File: src/rtl/instr_fetch_unit_if.sv
// Bus bundle for the fetch unit: PC controls, instruction-memory read port,
// decoder handshake, branch redirect and the delivered-instruction counter.
interface instr_fetch_unit_if #(
  parameter int ADDR_WIDTH = 16,
  parameter int DATA_WIDTH = 16
);
  logic [ADDR_WIDTH-1:0] pc_addr;
  logic                  pc_inc;
  logic                  pc_load;
  logic [ADDR_WIDTH-1:0] pc_load_data;

  logic                  mem_rd_req;
  logic [ADDR_WIDTH-1:0] mem_addr;
  logic                  mem_rd_valid;
  logic [DATA_WIDTH-1:0] mem_rd_data;

  logic                  instr_valid;
  logic [DATA_WIDTH-1:0] instr_data;
  logic [ADDR_WIDTH-1:0] instr_addr;
  logic                  instr_ready;

  logic                  branch_req;
  logic [ADDR_WIDTH-1:0] branch_target;
  logic [15:0]           fetch_count;

  modport master (
    input  pc_addr, mem_rd_valid, mem_rd_data, instr_ready, branch_req, branch_target,
    output pc_inc, pc_load, pc_load_data, mem_rd_req, mem_addr,
           instr_valid, instr_data, instr_addr, fetch_count
  );

  modport slave (
    output pc_addr, mem_rd_valid, mem_rd_data, instr_ready, branch_req, branch_target,
    input  pc_inc, pc_load, pc_load_data, mem_rd_req, mem_addr,
           instr_valid, instr_data, instr_addr, fetch_count
  );
endinterface

File: src/rtl/instr_fetch_unit.sv
// Instruction fetch: reads memory at the PC, hands words to decode over valid/ready,
// and redirects on branch, draining a read that was already in flight.
module instr_fetch_unit #(
  parameter int ADDR_WIDTH = 16,
  parameter int DATA_WIDTH = 16
) (
  input logic                clk,
  input logic                reset_n,
  instr_fetch_unit_if.master bus
);
  typedef enum logic [1:0] {
    S_REQ   = 2'd0,
    S_HOLD  = 2'd1,
    S_DRAIN = 2'd2
  } state_e;

  state_e                state_q, state_d;
  logic                  instr_valid_q, instr_valid_d;
  logic [DATA_WIDTH-1:0] instr_data_q, instr_data_d;
  logic [ADDR_WIDTH-1:0] instr_addr_q, instr_addr_d;
  logic [ADDR_WIDTH-1:0] last_addr_q, last_addr_d;
  logic [15:0]           fetch_count_q, fetch_count_d;
  logic                  take_w;

  // A word is kept only when memory answers in REQ and no redirect collides with it.
  assign take_w = (state_q == S_REQ) && bus.mem_rd_valid && !bus.branch_req;

  always_ff @(posedge clk) begin
    if (!reset_n) begin
      state_q       <= S_REQ;
      instr_valid_q <= 1'b0;
      instr_data_q  <= '0;
      instr_addr_q  <= '0;
      last_addr_q   <= '0;
      fetch_count_q <= '0;
    end else begin
      state_q       <= state_d;
      instr_valid_q <= instr_valid_d;
      instr_data_q  <= instr_data_d;
      instr_addr_q  <= instr_addr_d;
      last_addr_q   <= last_addr_d;
      fetch_count_q <= fetch_count_d;
    end
  end

  always_comb begin
    state_d       = state_q;
    instr_valid_d = instr_valid_q;
    instr_data_d  = instr_data_q;
    instr_addr_d  = instr_addr_q;
    last_addr_d   = last_addr_q;
    fetch_count_d = fetch_count_q;
    case (state_q)
      S_REQ: begin
        last_addr_d = bus.pc_addr;
        if (take_w) begin
          state_d       = S_HOLD;
          instr_valid_d = 1'b1;
          instr_data_d  = bus.mem_rd_data;
          instr_addr_d  = bus.pc_addr;
        end else if (!bus.mem_rd_valid && bus.branch_req) begin
          state_d = S_DRAIN;
        end
      end
      // The stale read must still complete before a new address may be issued.
      S_DRAIN: begin
        if (bus.mem_rd_valid) state_d = S_REQ;
      end
      S_HOLD: begin
        if (bus.branch_req) begin
          state_d       = S_REQ;
          instr_valid_d = 1'b0;
        end else if (bus.instr_ready) begin
          state_d       = S_REQ;
          instr_valid_d = 1'b0;
          fetch_count_d = fetch_count_q + 16'd1;
        end
      end
      default: state_d = S_REQ;
    endcase
  end

  always_comb begin
    bus.mem_rd_req   = 1'b0;
    bus.mem_addr     = bus.pc_addr;
    bus.pc_inc       = 1'b0;
    bus.pc_load      = 1'b0;
    bus.pc_load_data = bus.branch_target;
    if (reset_n) begin
      bus.mem_rd_req = (state_q != S_HOLD);
      bus.pc_inc     = take_w;
      bus.pc_load    = bus.branch_req;
    end
    if (state_q == S_DRAIN) bus.mem_addr = last_addr_q;
  end

  assign bus.instr_valid = instr_valid_q;
  assign bus.instr_data  = instr_data_q;
  assign bus.instr_addr  = instr_addr_q;
  assign bus.fetch_count = fetch_count_q;

endmodule

File: src/flat_wrapper.sv
// flat-port wrapper written by rule: the top's interface ports become plain ports
module instr_fetch_unit_flat 
#(
  parameter int ADDR_WIDTH = 16,
  parameter int DATA_WIDTH = 16
)
  (clk, reset_n, bus_pc_addr, bus_mem_rd_valid, bus_mem_rd_data, bus_instr_ready, bus_branch_req, bus_branch_target, bus_pc_inc, bus_pc_load, bus_pc_load_data, bus_mem_rd_req, bus_mem_addr, bus_instr_valid, bus_instr_data, bus_instr_addr, bus_fetch_count);
  instr_fetch_unit_if #(.ADDR_WIDTH(ADDR_WIDTH), .DATA_WIDTH(DATA_WIDTH)) bus_i ();
  input logic clk;
  input logic reset_n;
  input wire logic [$bits(bus_i.pc_addr)-1:0] bus_pc_addr;
  input wire logic [$bits(bus_i.mem_rd_valid)-1:0] bus_mem_rd_valid;
  input wire logic [$bits(bus_i.mem_rd_data)-1:0] bus_mem_rd_data;
  input wire logic [$bits(bus_i.instr_ready)-1:0] bus_instr_ready;
  input wire logic [$bits(bus_i.branch_req)-1:0] bus_branch_req;
  input wire logic [$bits(bus_i.branch_target)-1:0] bus_branch_target;
  output wire logic [$bits(bus_i.pc_inc)-1:0] bus_pc_inc;
  output wire logic [$bits(bus_i.pc_load)-1:0] bus_pc_load;
  output wire logic [$bits(bus_i.pc_load_data)-1:0] bus_pc_load_data;
  output wire logic [$bits(bus_i.mem_rd_req)-1:0] bus_mem_rd_req;
  output wire logic [$bits(bus_i.mem_addr)-1:0] bus_mem_addr;
  output wire logic [$bits(bus_i.instr_valid)-1:0] bus_instr_valid;
  output wire logic [$bits(bus_i.instr_data)-1:0] bus_instr_data;
  output wire logic [$bits(bus_i.instr_addr)-1:0] bus_instr_addr;
  output wire logic [$bits(bus_i.fetch_count)-1:0] bus_fetch_count;
  assign bus_i.pc_addr = bus_pc_addr;
  assign bus_i.mem_rd_valid = bus_mem_rd_valid;
  assign bus_i.mem_rd_data = bus_mem_rd_data;
  assign bus_i.instr_ready = bus_instr_ready;
  assign bus_i.branch_req = bus_branch_req;
  assign bus_i.branch_target = bus_branch_target;
  assign bus_pc_inc = bus_i.pc_inc;
  assign bus_pc_load = bus_i.pc_load;
  assign bus_pc_load_data = bus_i.pc_load_data;
  assign bus_mem_rd_req = bus_i.mem_rd_req;
  assign bus_mem_addr = bus_i.mem_addr;
  assign bus_instr_valid = bus_i.instr_valid;
  assign bus_instr_data = bus_i.instr_data;
  assign bus_instr_addr = bus_i.instr_addr;
  assign bus_fetch_count = bus_i.fetch_count;
  instr_fetch_unit #(.ADDR_WIDTH(ADDR_WIDTH), .DATA_WIDTH(DATA_WIDTH)) u_core (.clk(clk), .reset_n(reset_n), .bus(bus_i));
endmodule
File: config.mk
export PLATFORM = ihp-sg13g2
export DESIGN_NAME = instr_fetch_unit_flat
export DESIGN_NICKNAME = d
export VERILOG_FILES = /design/src/rtl/instr_fetch_unit_if.sv /design/src/rtl/instr_fetch_unit.sv /design/src/flat_wrapper.sv
export SDC_FILE = /design/constraint.sdc
export NUM_CORES = 1
export LEC_CHECK = 0
export BUFFER_PORTS_ARGS = -buffer_cell sg13g2_buf_1
export CAP_MARGIN = 30
export CORE_MARGIN = 25
export CORE_UTILIZATION = 25
export CTS_CLUSTER_SIZE = 5
export DETAILED_ROUTE_END_ITERATION = 12
export PLACE_DENSITY = 0.53
export SLEW_MARGIN = 0
export SYNTH_ARGS = -nofsm -noshare
export SYNTH_HDL_FRONTEND = slang
export SYNTH_SLANG_ARGS = --single-unit
File: constraint.sdc
create_clock -name clk -period 2.8 [get_ports clk]
set_input_delay 0.28 -clock clk [delete_from_list [all_inputs] [get_ports clk]]
set_output_delay 0.28 -clock clk [all_outputs]
set_load 0.03 [all_outputs]
Yosys cells after proc, flatten, opt, wreduce, memory -nomap -nowiden. Index checks and enable logic that the tools add are counted.

Input port bits: 53. Bits in registers: 67. Output and inout bits: 84.

Eq/ne operators: 7. Bitwise logic cells: 1. Muxes and demuxes: 14. Reductions and logical operators: 11. Add/subtract/negate cells: 1.

Operator list (number): $add A16 B1 Y16 const B (1); $mux W16 (1); $mux W2 (5); $reduce_and A3 Y1 (3); $mux W1 (6); $pmux W2 S3 (1); $ne A2 B1 Y1 const B (2); $logic_and A1 B1 Y1 (3); $ne A3 B2 Y1 const B (1); $ne A3 B3 Y1 const B (1); $eq A2 B1 Y1 const B (1); $eq A2 B2 Y1 const B (1); $logic_not A1 Y1 (2); $logic_not A2 Y1 (1); $ne A2 B2 Y1 const B (1); $pmux W1 S2 (1); $reduce_and A2 Y1 (1); $reduce_bool A2 Y1 (1); $not A1 Y1 (1).

Longest topological paths before layout. Gate-level depths: netlist of the first run.

Depth after elaboration: 5. Gate-level depth with buffers: 8.

Worst setup path after synthesis of the first run. Ideal clock, no wire load.

Path kind: in2out. Start: input reset_n. End: output bus_mem_rd_req. Arrival time: 0.945 ns. Stages: 4. Path slack: 1.575 ns. Data required time: 2.520 ns. Cells stage by stage: buf_1 -> inv_1 -> buf_1 -> a21oi_1.

Cells in the longest elaborated chain, start to end: 1.

Ends and longest elaborated chain: start: declaration (RTL line flat_wrapper.sv:10) `input logic reset_n;`; $mux W1 (RTL line instr_fetch_unit.sv:89) `if (reset_n) begin`; end: declaration (RTL line flat_wrapper.sv:20) `output wire logic [$bits(bus_i.mem_rd_req)-1:0] bus_mem_rd_req;`.

Every way passes these cells.

Worst setup path in the final report of the first run.
Start: register u_core.state_q[1]. End: output bus_pc_inc.

Cells in the longest elaborated chain, start to end: 4.

Ends and longest elaborated chain: start: declaration (RTL line instr_fetch_unit.sv:17) `state_e state_q, state_d;`; start signal: assignment (RTL line instr_fetch_unit.sv:37) `state_q <= state_d;`; $logic_not A2 Y1 (RTL line instr_fetch_unit.sv:26) `assign take_w = (state_q == S_REQ) && bus.mem_rd_valid && !bus.branch_req;`; $logic_and A1 B1 Y1 (2 in a row) (RTL line instr_fetch_unit.sv:26); $mux W1 (RTL line instr_fetch_unit.sv:89); end: declaration (RTL line flat_wrapper.sv:17) `output wire logic [$bits(bus_i.pc_inc)-1:0] bus_pc_inc;`.

Every way passes these cells.

==> results.md, run 1 <==
| Step | Result | Reported |
|:---|:---|:---|
| floorplanning | FP Rows | 40 |
| placed design | Number of buffers added on ports | 104 |
| worst setup path | Slowest-stage cell, CP | sg13g2_nand3b_1 |
| timing | # setup viols final | 0 |
| timing | Least-Margin Pin Slew | 0.421 ns |
| yosys | Synth top cells by count | 67 x sg13g2_dfrbpq_1, 51 x sg13g2_mux2_1, 38 x sg13g2_and2_1 |
| final layout | Share of post-route cells with drive strength above 1 | 4.35% |
| yosys | Primary flip-flop cell chosen by synthesis mapping | sg13g2_dfrbpq_1 |
| final layout | NumNets Final | 548 |
| yosys | Number of warnings printed during yosys synthesis | 1 |
| placed design | Final weighted congestion in routability-driven placement | 0.526 |
| clock tree | Resized cells post-CTS | 0 |
| worst setup path | Setup crit start kind | flop |
| global route | First-pass GRT wire length | 20900 µm |
| global route | Overall Global Routing Usage | 4.55% |
| worst setup path | Origin of the worst setup path | u_core.state_q[1] |
| worst setup path | Most numerous cell on the critical path | sg13g2_buf_1 |
| timing | Unrepaired setup endpoints after global routing | false |
| timing | Clk_skew | 0.00274 ns |
| run status | Outcome | finished, violations left |
| flow run | Max-cap check violation count | 0 |
| placed design | Placed instance count | 476 |
| floorplanning | Starting density of the core | 25.8% |
| floorplanning | Chip height | 206 µm |
| timing | Number of pins exceeding their max-slew limit in the final report | 0 |
| timing | Number of max-fanout violations in the final report | 1 |
| timing | Minimum period implied by the final worst setup slack | 1.81 ns |
| worst setup path | Ordered list of cells on the worst path | nor2_2 -> nand3b_1 -> buf_1 -> nor2_1 -> buf_1 |
| global route | Sum of overflow across all layers after global routing | 0 |
| worst setup path | Biggest fanout along the worst timing path | 7 |
| floorplanning | Count of inserted tapcells | 0 |
| worst setup path | Reg-to-Reg Start | u_core.state_q[0] |
| floorplanning | Die Footprint | 42300 µm² |
| timing | Total Neg Setup Slack | 0 ns |
| power | Largest vdd supply drop | 0.00377 V |
| clock tree | Hold buffer count at cts | 0 |
| final layout | Area Overhead vs Synth | 31.2% |
| clock tree | Clock Tree Root | sg13g2_buf_8 |
| drt | Per-cell via count in the routed design | 5.08 |
| clock tree | Inserted Clock Buffers | 17 |
| floorplanning | Io pins | 137 |
| worst setup path | Stage delay of the slowest cell on the critical path | 0.37 ns |
| yosys | Library cell with the largest summed area after synthesis | sg13g2_dfrbpq_1 |
| timing | Max transition margin | 83.2% |
| worst setup path | Sort of element at the end of the critical path | output pin |
| timing | Hold violation total from the final report | 0 |
| drt | Wirelength, routed | 13700 µm |
| final layout | Footprint of the multi-input gates | 2380 µm² |
| final layout | Number of antenna diodes | 0 |
| yosys | Yosys reg bits | 67 |
| yosys | Cell count after synthesis | 317 |
| clock tree | Number of sinks driven by the clock tree | 67 |
| final layout | Storage element area | 3280 µm² |
| placed design | Post-detail-place hpwl | 11100 µm |
| floorplanning | Die span in x | 206 µm |
| timing | Period utilization | 64.7% |
| clock tree | Clk pin slew, worst setup/hold paths | 0.03 ns |
| drt | Drt first-iter violations | 91 |
| clock tree | H-tree Lvls | 4 |
| global route | Initial antenna violation count | 0 |
| clock tree | Insertion delay of the later-clocked pin in the worst-skew pair | 0.30 ns |
| yosys | Share of synthesized area occupied by flip-flops and latches | 54.2% |
| floorplanning | Core Box Area | 23400 µm² |
| power | Standby leakage power | 1000 nW |
| yosys | Share of the synthesized area in the top cell type | 54.2% |
| yosys | Area contributors post-synth | sg13g2_dfrbpq_1 54%, sg13g2_mux2_1 15%, sg13g2_and2_1 5.7% |
| drt | DRC Markers | 0 |
| yosys | Post-synthesis cell type count | 27 |
| hold path | Worst hold path type | in -> reg |
| power | Power Dens Cells | 351 nW/µm² |
| yosys | Avg Synthesized Cell Area | 19.1 µm² |
| hold path | Startpoint of the most critical hold path | bus_mem_rd_valid |
| final layout | Final instance count without filler cells | 506 |
| run status | Violated checks | fanout limit |
| worst setup path | Required time worst endpoint | 2.52 ns |
| timing | Max Freq | 0.552 GHz |
| global route | Via count of the first global-routing pass | 2825 |
| worst setup path | Arrival time of data at the critical path endpoint | 1.53 ns |
| yosys | Most instantiated library cell after synthesis | sg13g2_dfrbpq_1 |
| clock tree | Maximum count of clock buffers along a single path | 2 |
| yosys | Post-Syn Area | 6050 µm² |
| drt | Total number of vias | 2568 |
| clock tree | Clock tree from TritonCTS | done |
| drt | Number of nets with antenna violations after detailed routing | 0 |
| worst setup path | Type of the setup path with the least slack | reg -> out |
| global route | Largest net degree at the start of global routing | 17 |
| drt | Number of detailed-route iterations in the first pass | 4 |
| clock tree | Post-CTS setup repair buffer count | 0 |
| final layout | Total of fill cells in the finished design | 1560 |
| drt | DR WL/cell | 27.1 µm |
-- cell type report --
cell class	count	share of cell area [%]
Sequential cell	67	41.3
Inverter	5	0.343
Multi-Input combinational cell	207	30.0
Tie cell	67	6.12
Timing Repair Buffer	130	11.9
Clock inverter	13	0.891
Clock buffer	17	9.44
-- worst paths after layout --
kind	to	slack, ns	cells past startpoint
max	bus_pc_inc	0.99	5
min	u_core.state_q[1]	0.17	2
max reg2reg	u_core.bus.fetch_count[8]	1.23	7
min reg2reg	u_core.last_addr_q[4]	0.31	2
-- per-stage QoR --
stage	worst slack (ns)	total power (W)	utilization, %	instance area [µm²]	hold slack, ns
final	0.988	0.00278	33.9	7940	0.169
after global routing	0.810	0.00289	33.9	7940	0.165
after CTS	0.912	0.00282	33.9	7940	0.155
after detailed placement	1.19	0.00157	30.4	7120	0.300
after global placement	1.24	0.00157	30.4	7120	0.296
after floorplan	1.58	0.00152	-	6530	0.285
-- critical path, delay by kind of cell (launching register included) --
kind | cells | cell delay [ns]
flops | 1 | 0.23
simple gates | 3 | 0.56
buf+inv | 2 | 0.44
-- kinds of logic (layout without fill, tap and decap cells) --
kind of cell | Yosys count | in the layout | synth area share [%]
buf+inv | 42 | 165 | 6.27
mux | 51 | 51 | 15.3
other cells | 1 | 67 | 0.120
xor+xnor | 5 | 5 | 1.20
flops | 67 | 67 | 54.2
simple gates | 99 | 99 | 15.0
compound gates | 52 | 52 | 7.89
-- flip-flops by register name, indices dropped and copies added, names as in the netlist --
register / cells
u_core.bus.fetch_count: 16
u_core.bus.instr_addr: 16
u_core.bus.instr_data: 16
u_core.bus.instr_valid: 1
u_core.last_addr_q: 16
u_core.state_q: 2
-- cells in the final DEF (no fill, tap or decap), types with 2 or more instances in the layout --
master,instances
sg13g2_buf_1,130
sg13g2_and4_1,2
sg13g2_and2_1,38
sg13g2_nor2_2,3
sg13g2_nand2_1,22
sg13g2_dfrbpq_1,67
sg13g2_a21oi_1,25
sg13g2_o21ai_1,26
sg13g2_nand4_1,4
sg13g2_mux2_1,51
sg13g2_inv_1,18
sg13g2_nor3_1,3
sg13g2_nand3_1,5
sg13g2_or3_1,6
sg13g2_buf_16,16
sg13g2_nor2_1,11
sg13g2_tiehi,67
sg13g2_xor2_1,4
-- where the power goes --
| group | switching [W] | total (W) | internal, W |
|---|---|---|---|
| combinational | 0.000122 | 0.000198 | 0.0000758 |
| sequential | 0.0000134 | 0.00136 | 0.00134 |
| clock | 0.000359 | 0.00123 | 0.000868 |
| total | 0.000495 | 0.00278 | 0.00229 |
-- per-layer routing --
layer	GRT usage (%)	share of wire [%]	wire (µm)	vias to the layer above
Metal1	-	-	-	1427
Metal4	0.0209	0.36	49	0
Metal5	0	0	0	-
Metal3	7.13	43	5870	8
Metal2	11.5	57	7810	1133
No activity file was read; power rests on OpenSTA's default activity.
==> inputs of run 2 (changes only) <==
==> constraint.sdc (replaced) <==
create_clock -name clk -period 1.8 [get_ports clk]
set_input_delay 0.18 -clock clk [delete_from_list [all_inputs] [get_ports clk]]
set_output_delay 0.18 -clock clk [all_outputs]
set_load 0.03 [all_outputs]
==> results.md, run 2 (synthesized netlist as in run 1, its figures left out) <==
| Step | Result | Reported | Change |
|:---|:---|:---|:---|
| timing | Number of max-fanout violations in the final report | 1 | unchanged |
| global route | First-pass GRT wire length | 21400 µm | was 20900 µm |
| final layout | Cell area after layout | 7990 µm² | was 7940 µm² |
| worst setup path | Biggest fanout along the worst timing path | 8 | was 7 |
| worst setup path | Ordered list of cells on the worst path | inv_1 -> nor2_2 -> buf_1 -> mux2_1 -> buf_1 | was nor2_2 -> nand3b_1 -> buf_1 -> nor2_1 -> buf_1 |
| final layout | Most common cell after layout, fill and taps aside | sg13g2_buf_1 | unchanged |
| drt | DRC Markers | 0 | unchanged |
| worst setup path | Most numerous cell on the critical path | sg13g2_buf_1 | unchanged |
| worst setup path | Setup crit start kind | flop | unchanged |
| final layout | NumNets Final | 552 | was 548 |
| placed design | Placed instance count | 480 | was 476 |
| floorplanning | Die span in x | 206 µm | unchanged |
| global route | Sum of overflow across all layers after global routing | 0 | unchanged |
| power | Largest vdd supply drop | 0.0101 V | was 0.00377 V |
| placed design | Final weighted congestion in routability-driven placement | 0.527 | was 0.526 |
| floorplanning | FP Rows | 40 | unchanged |
| run status | Violated checks | fanout limit | unchanged |
| final layout | Top library cells by usage in the layout, fill and taps aside | 132 x sg13g2_buf_1, 67 x sg13g2_dfrbpq_1, 67 x sg13g2_tiehi, 51 x sg13g2_mux2_1, 38 x sg13g2_and2_1 | was 130 x sg13g2_buf_1, 67 x sg13g2_dfrbpq_1, 67 x sg13g2_tiehi, 51 x sg13g2_mux2_1, 38 x sg13g2_and2_1 |
| final layout | Total of fill cells in the finished design | 1558 | was 1560 |
| floorplanning | Core Box Area | 23400 µm² | unchanged |
| clock tree | Clock tree from TritonCTS | done | unchanged |
| worst setup path | Stage delay of the slowest cell on the critical path | 0.26 ns | was 0.37 ns |
| timing | Clk_skew | 0.0103 ns | was 0.00274 ns |
| clock tree | Post-CTS setup repair buffer count | 0 | unchanged |
| drt | Total number of vias | 2566 | was 2568 |
| timing | Minimum period implied by the final worst setup slack | 1.54 ns |  |
| global route | Largest net degree at the start of global routing | 17 | unchanged |
| clock tree | Resized cells post-CTS | 0 | unchanged |
| placed design | Number of buffers added on ports | 104 | unchanged |
| worst setup path | Arrival time of data at the critical path endpoint | 1.36 ns | was 1.53 ns |
| global route | Initial antenna violation count | 0 | unchanged |
| floorplanning | Chip height | 206 µm | unchanged |
| final layout | Final instance count without filler cells | 510 | was 506 |
| final layout | Final core occ | 34.1% | was 33.9% |
| worst setup path | CP top delay family | buffers and inverters | was simple AND/OR/NAND/NOR gates |
| run status | Outcome | finished, violations left | unchanged |
| global route | Via count of the first global-routing pass | 2851 | was 2825 |
| drt | Drt first-iter violations | 129 | was 91 |
| clock tree | Insertion delay of the later-clocked pin in the worst-skew pair | 0.30 ns | about the same |
| floorplanning | Starting density of the core | 25.8% | unchanged |
| worst setup path | Sort of element at the end of the critical path | output pin | unchanged |
| timing | Total Neg Setup Slack | 0 ns | unchanged |
| drt | Metal4 wire length | 36 µm | was 49 µm |
| floorplanning | Io pins | 137 | unchanged |
| power | Standby leakage power | 1000 nW | about the same |
| clock tree | H-tree Lvls | 4 | unchanged |
| power | Power Dens Cells | 543 nW/µm² | was 351 nW/µm² |
| timing | Number of pins exceeding their max-slew limit in the final report | 0 | unchanged |
| final layout | Number of antenna diodes | 0 | unchanged |
| clock tree | Clock Tree Root | sg13g2_buf_8 | unchanged |
| floorplanning | Count of inserted tapcells | 0 | unchanged |
| placed design | Cell Area, Placed | 7170 µm² | was 7120 µm² |
| final layout | Share of post-route cells with drive strength above 1 | 4.71% | was 4.35% |
| drt | Metal3 routed wirelength | 5990 µm | was 5870 µm |
| drt | Per-cell via count in the routed design | 5.03 | was 5.08 |
| placed design | Post-detail-place hpwl | 11200 µm | was 11100 µm |
| worst setup path | Slowest-stage cell, CP | sg13g2_dfrbpq_1 | was sg13g2_nand3b_1 |
| floorplanning | Die Footprint | 42300 µm² | unchanged |
| worst setup path | Type of the setup path with the least slack | reg -> out | unchanged |
| timing | Least-Margin Pin Slew | 0.473 ns | was 0.421 ns |
| clock tree | Number of sinks driven by the clock tree | 67 | unchanged |
| timing | Max transition margin | 81.1% | was 83.2% |
| clock tree | Hold buffer count at cts | 0 | unchanged |
| drt | Number of nets with antenna violations after detailed routing | 0 | unchanged |
| clock tree | Maximum count of clock buffers along a single path | 2 | unchanged |
| hold path | Worst hold path type | in -> reg | unchanged |
| timing | Unrepaired setup endpoints after global routing | false | unchanged |
| global route | Overall Global Routing Usage | 4.70% | was 4.55% |
| timing | Period utilization | 85.3% |  |
| flow run | Max-cap check violation count | 0 | unchanged |
| worst setup path | Required time worst endpoint | 1.62 ns | was 2.52 ns |
| drt | Number of detailed-route iterations in the first pass | 4 | unchanged |
| timing | Max Freq | 0.651 GHz |  |
| drt | Wirelength, routed | 14000 µm | was 13700 µm |
| worst setup path | CP bufs+invs | 3 | was 2 |
| drt | Detailed-routing wirelength on Metal2 | 8000 µm | was 7810 µm |
| final layout | Area Overhead vs Synth | 32.0% | was 31.2% |
| clock tree | Inserted Clock Buffers | 17 | unchanged |
| drt | DR WL/cell | 27.5 µm | was 27.1 µm |
| timing | # setup viols final | 0 | unchanged |
| timing | Hold violation total from the final report | 0 | unchanged |
| clock tree | Clk pin slew, worst setup/hold paths | 0.03 ns | about the same |
[run 2: changes by cell type in the layout (fill, tap and decap cells not counted)]
cell          before  now
sg13g2_buf_1     130  132
sg13g2_buf_8       1    2
sg13g2_buf_2       0    1
[run 2: area by class of cell]
type | count | area [µm²] | area share, %
timing repair buffer | 134 | 991 | 12.4
clock inverter | 13 | 70.8 | 0.886
sequential | 67 | 3280 | 41.1
tie | 67 | 486 | 6.09
inverter | 5 | 27.2 | 0.341
clock buffer | 17 | 749 | 9.38
multi-input combinational | 207 | 2380 | 29.8
[run 2: path summary, 6_finish.rpt]
path                                           startpoint  depth (start not counted)                         to  slack [ns]
worst max-delay path                    u_core.state_q[1]                          5            bus_mem_addr[9]        0.26
worst min-delay path                     bus_mem_rd_valid                          2          u_core.state_q[1]        0.07
worst max register to register  u_core.bus.fetch_count[2]                          5  u_core.bus.fetch_count[7]        0.35
worst min register to register      u_core.last_addr_q[0]                          2      u_core.last_addr_q[0]        0.31
[run 2: power breakdown]
part / internal [W] / total [W] / switching, W
sequential: 0.00209 / 0.00211 / 0.0000203
clock: 0.00135 / 0.00192 / 0.000564
combinational: 0.000122 / 0.000313 / 0.000192
total: 0.00356 / 0.00434 / 0.000776
[run 2: worst reg2reg max path, stage by stage (launching register included)]
cell and delay [ns]:
sg13g2_dfrbpq_1 0.21, sg13g2_and4_1 0.20, sg13g2_nand4_1 0.42, sg13g2_buf_1 0.24, sg13g2_or3_1 0.17, sg13g2_a21oi_1 0.07
[run 2: per-stage QoR]
stage                     hold WS [ns]  power [W]  worst slack [ns]
final                           0.0732    0.00434             0.264
after global routing            0.0433    0.00451            0.0742
after CTS                       0.0586    0.00441             0.219
after detailed placement         0.300    0.00245             0.328
after global placement           0.295    0.00244             0.385
after floorplan                  0.241    0.00237             0.654
[run 2: per-layer routing]
metal	part of all wire [%]	track usage (%)
Metal4	0.26	0.0209
Metal2	57	11.9
Metal3	43	7.35
Metal5	0	0
==> inputs of run 3 (changes only) <==
==> constraint.sdc (replaced) <==
create_clock -name clk -period 1.9 [get_ports clk]
set_input_delay 0.19 -clock clk [delete_from_list [all_inputs] [get_ports clk]]
set_output_delay 0.19 -clock clk [all_outputs]
set_load 0.03 [all_outputs]
==> results.md, run 3 (synthesized netlist as in run 1, its figures left out) <==
| Step | Result | Reported | Change |
|:---|:---|:---|:---|
| floorplanning | Chip height | 206 µm | unchanged |
| power | Flop pwr share | 48.7% | about the same |
| power | Power Dens Cells | 514 nW/µm² | was 543 nW/µm² |
| worst setup path | Sort of element at the end of the critical path | output pin | unchanged |
| worst setup path | Most numerous cell on the critical path | sg13g2_buf_1 | unchanged |
| floorplanning | Starting density of the core | 25.8% | unchanged |
| floorplanning | Die span in x | 206 µm | unchanged |
| timing | Max Freq | 0.643 GHz |  |
| timing | Least-Margin Pin Slew | 0.406 ns | was 0.473 ns |
| worst setup path | Reg-to-Reg Start | u_core.bus.fetch_count[2] | unchanged |
| floorplanning | Die Footprint | 42300 µm² | unchanged |
| power | Largest vdd supply drop | 0.0517 V | was 0.0101 V |
| power | Switch Pwr | 0.000731 W | was 0.000776 W |
| timing | Clk_skew | 0.00412 ns | was 0.0103 ns |
| final layout | Area Overhead vs Synth | 32.1% | was 32.0% |
| power | Part of the total power dissipated in the clock network | 44.1% | about the same |
| clock tree | Resized cells post-CTS | 0 | unchanged |
| final layout | NumNets Final | 554 | was 552 |
| worst setup path | Biggest fanout along the worst timing path | 8 | unchanged |
| power | P_int | 0.00338 W | was 0.00356 W |
| floorplanning | Io pins | 137 | unchanged |
| hold path | Worst hold path type | in -> reg | unchanged |
| global route | Via count of the first global-routing pass | 2816 | was 2851 |
| global route | Metal4 demand-to-capacity share in global routing | 0.0209% | unchanged |
| global route | First-pass GRT wire length | 20400 µm | was 21400 µm |
| clock tree | Clk pin slew, worst setup/hold paths | 0.03 ns | about the same |
| worst setup path | Type of the setup path with the least slack | reg -> out | unchanged |
| drt | Total number of vias | 2545 | was 2566 |
| global route | Overall Global Routing Usage | 4.51% | was 4.70% |
| global route | Routing usage on Metal2 | 11.2% | was 11.9% |
| final layout | Final instance count without filler cells | 512 | was 510 |
| timing | Number of pins exceeding their max-slew limit in the final report | 0 | unchanged |
| drt | Number of nets with antenna violations after detailed routing | 0 | unchanged |
| timing | Unrepaired setup endpoints after global routing | false | unchanged |
| floorplanning | FP Rows | 40 | unchanged |
| placed design | Final weighted congestion in routability-driven placement | 0.530 | was 0.527 |
| floorplanning | Count of inserted tapcells | 0 | unchanged |
| run status | Outcome | finished, violations left | unchanged |
| worst setup path | Worst R2R End | u_core.bus.fetch_count[7] | unchanged |
| placed design | Placed instance count | 479 | was 480 |
| worst setup path | CP bufs+invs | 3 | unchanged |
| worst setup path | Required time worst endpoint | 1.71 ns | was 1.62 ns |
| drt | Wirelength, routed | 13800 µm | was 14000 µm |
| drt | Number of detailed-route iterations in the first pass | 4 | unchanged |
| final layout | Number of antenna diodes | 0 | unchanged |
| worst setup path | End point of the critical path | bus_mem_addr[8] | was bus_mem_addr[9] |
| power | Combinational cell fraction of total power | 7.2% | about the same |
| floorplanning | Core Box Area | 23400 µm² | unchanged |
| placed design | Number of buffers added on ports | 104 | unchanged |
| timing | Hold violation total from the final report | 0 | unchanged |
| clock tree | Hold buffer count at cts | 0 | unchanged |
| global route | Global routing Metal3 resource utilization | 7.22% | was 7.35% |
| drt | Drt first-iter violations | 119 | was 129 |
| final layout | Share of post-route cells with drive strength above 1 | 4.69% | was 4.71% |
| worst setup path | Number of cells on the worst reg-to-reg path | 5 | unchanged |
| clock tree | Maximum count of clock buffers along a single path | 2 | unchanged |
| timing | Minimum period implied by the final worst setup slack | 1.56 ns |  |
| clock tree | Insertion delay of the later-clocked pin in the worst-skew pair | 0.30 ns | about the same |
| run status | Violated checks | fanout limit | unchanged |
| power | Standby leakage power | 1000 nW | about the same |
| clock tree | H-tree Lvls | 4 | unchanged |
| power | Sw Share | 17.8% | was 17.9% |
| worst setup path | Stage delay of the slowest cell on the critical path | 0.26 ns | about the same |
| clock tree | Post-CTS setup repair buffer count | 0 | unchanged |
| worst setup path | Worst R2R Setup Slack | 0.53 ns | was 0.35 ns |
| timing | # setup viols final | 0 | unchanged |
| worst setup path | Levels on crit path | 5 | unchanged |
| final layout | Top library cells by usage in the layout, fill and taps aside | 134 x sg13g2_buf_1, 67 x sg13g2_dfrbpq_1, 67 x sg13g2_tiehi, 51 x sg13g2_mux2_1, 38 x sg13g2_and2_1 | was 132 x sg13g2_buf_1, 67 x sg13g2_dfrbpq_1, 67 x sg13g2_tiehi, 51 x sg13g2_mux2_1, 38 x sg13g2_and2_1 |
| placed design | Post-detail-place hpwl | 11000 µm | was 11200 µm |
| global route | Largest net degree at the start of global routing | 17 | unchanged |
| global route | Initial antenna violation count | 0 | unchanged |
| worst setup path | Origin of the worst setup path | u_core.state_q[1] | unchanged |
| timing | Max transition margin | 83.8% | was 81.1% |
| worst setup path | Arrival time of data at the critical path endpoint | 1.37 ns | was 1.36 ns |
| clock tree | Number of sinks driven by the clock tree | 67 | unchanged |
| final layout | Total of fill cells in the finished design | 1541 | was 1558 |
| global route | Peak-usage layer in the global routing report | Metal2 | unchanged |
| clock tree | Inserted Clock Buffers | 17 | unchanged |
| worst setup path | Setup crit start kind | flop | unchanged |
| flow run | Max-cap check violation count | 0 | unchanged |
| global route | Sum of overflow across all layers after global routing | 0 | unchanged |
| drt | DR WL/cell | 26.9 µm | was 27.5 µm |
| worst setup path | Slowest-stage cell, CP | sg13g2_dfrbpq_1 | unchanged |
| timing | Number of max-fanout violations in the final report | 1 | unchanged |
| clock tree | Clock tree from TritonCTS | done | unchanged |
| drt | DRC Markers | 0 | unchanged |
| timing | Total Neg Setup Slack | 0 ns | unchanged |
| worst setup path | CP top delay family | buffers and inverters | unchanged |
| final layout | Most common cell after layout, fill and taps aside | sg13g2_buf_1 | unchanged |
| worst setup path | Ordered list of cells on the worst path | inv_1 -> nor2_2 -> buf_1 -> mux2_1 -> buf_1 | unchanged |
| drt | Per-cell via count in the routed design | 4.97 | was 5.03 |
| timing | Period utilization | 81.9% |  |
| clock tree | Clock Tree Root | sg13g2_buf_8 | unchanged |
==> run 3: cell types whose count changed in the layout (fill, tap and decap cells not counted) <==
cell / change
sg13g2_buf_8: -1
sg13g2_buf_1: +2
sg13g2_buf_4: +1
==> run 3: worst reg2reg max path, stage delays in order (launching register included) <==
cell,delay (ns)
sg13g2_dfrbpq_1,0.22
sg13g2_and4_1,0.19
sg13g2_nand4_1,0.37
sg13g2_buf_1,0.23
sg13g2_or3_1,0.17
sg13g2_a21oi_1,0.07
==> run 3: power by group through the flow <==
| stage | sequential [W] | clock (W) | combinational [W] |
|---|---|---|---|
| after global routing | 0.00200 | 0.00194 | 0.000327 |
| after CTS | 0.00200 | 0.00187 | 0.000299 |
| after detailed placement | 0.00202 | 0 | 0.000297 |
| after global placement | 0.00202 | 0 | 0.000295 |
| after floorplan | 0.00204 | 0 | 0.000198 |
| final | 0.00200 | 0.00181 | 0.000294 |
==> run 3: worst min-delay path by stage <==
stage / start / endpoint / slack, ns / cells past startpoint
2_1_floorplan: bus_mem_rd_valid / u_core.state_q[1] / 0.25 / 1
3_3_place_gp: u_core.last_addr_q[8] / u_core.last_addr_q[8] / 0.29 / 2
3_5_place_dp: u_core.last_addr_q[8] / u_core.last_addr_q[8] / 0.30 / 2
4_1_cts: bus_mem_rd_valid / u_core.state_q[1] / 0.08 / 2
5_1_grt: bus_pc_addr[13] / u_core.last_addr_q[13] / 0.08 / 3
6_report: bus_pc_addr[13] / u_core.last_addr_q[13] / 0.09 / 3
==> run 3: stage by stage <==
step / utilization (%) / setup WS, ns / instance area (µm²) / hold WS, ns / total power, W
global route: 34.1 / 0.196 / 7990 / 0.0770 / 0.00427
detailed placement: 30.5 / 0.361 / 7150 / 0.300 / 0.00232
CTS: 34.0 / 0.122 / 7970 / 0.0767 / 0.00417
global placement: 30.5 / 0.416 / 7150 / 0.294 / 0.00231
floorplan: - / 0.754 / 6530 / 0.251 / 0.00224
finish: 34.1 / 0.344 / 7990 / 0.0905 / 0.00411
==> run 3: area by class of cell <==
class                           instances  area [µm²]  share of cell area (%)
Clock buffer                           17         749                    9.37
Sequential cell                        67        3280                    41.1
Tie cell                               67         486                    6.08
Inverter                                5        27.2                   0.340
Clock inverter                         13        70.8                   0.885
Timing Repair Buffer                  136         996                    12.5
Multi-Input combinational cell        207        2380                    29.8
==> run 3: layer usage <==
| layer | wire length [µm] | up-vias | part of all wire (%) |
|---|---|---|---|
| Metal5 | 0 | - | 0 |
| Metal3 | 5990 | 10 | 43 |
| Metal1 | - | 1433 | - |
| Metal4 | 16 | 0 | 0.12 |
| Metal2 | 7770 | 1102 | 56 |
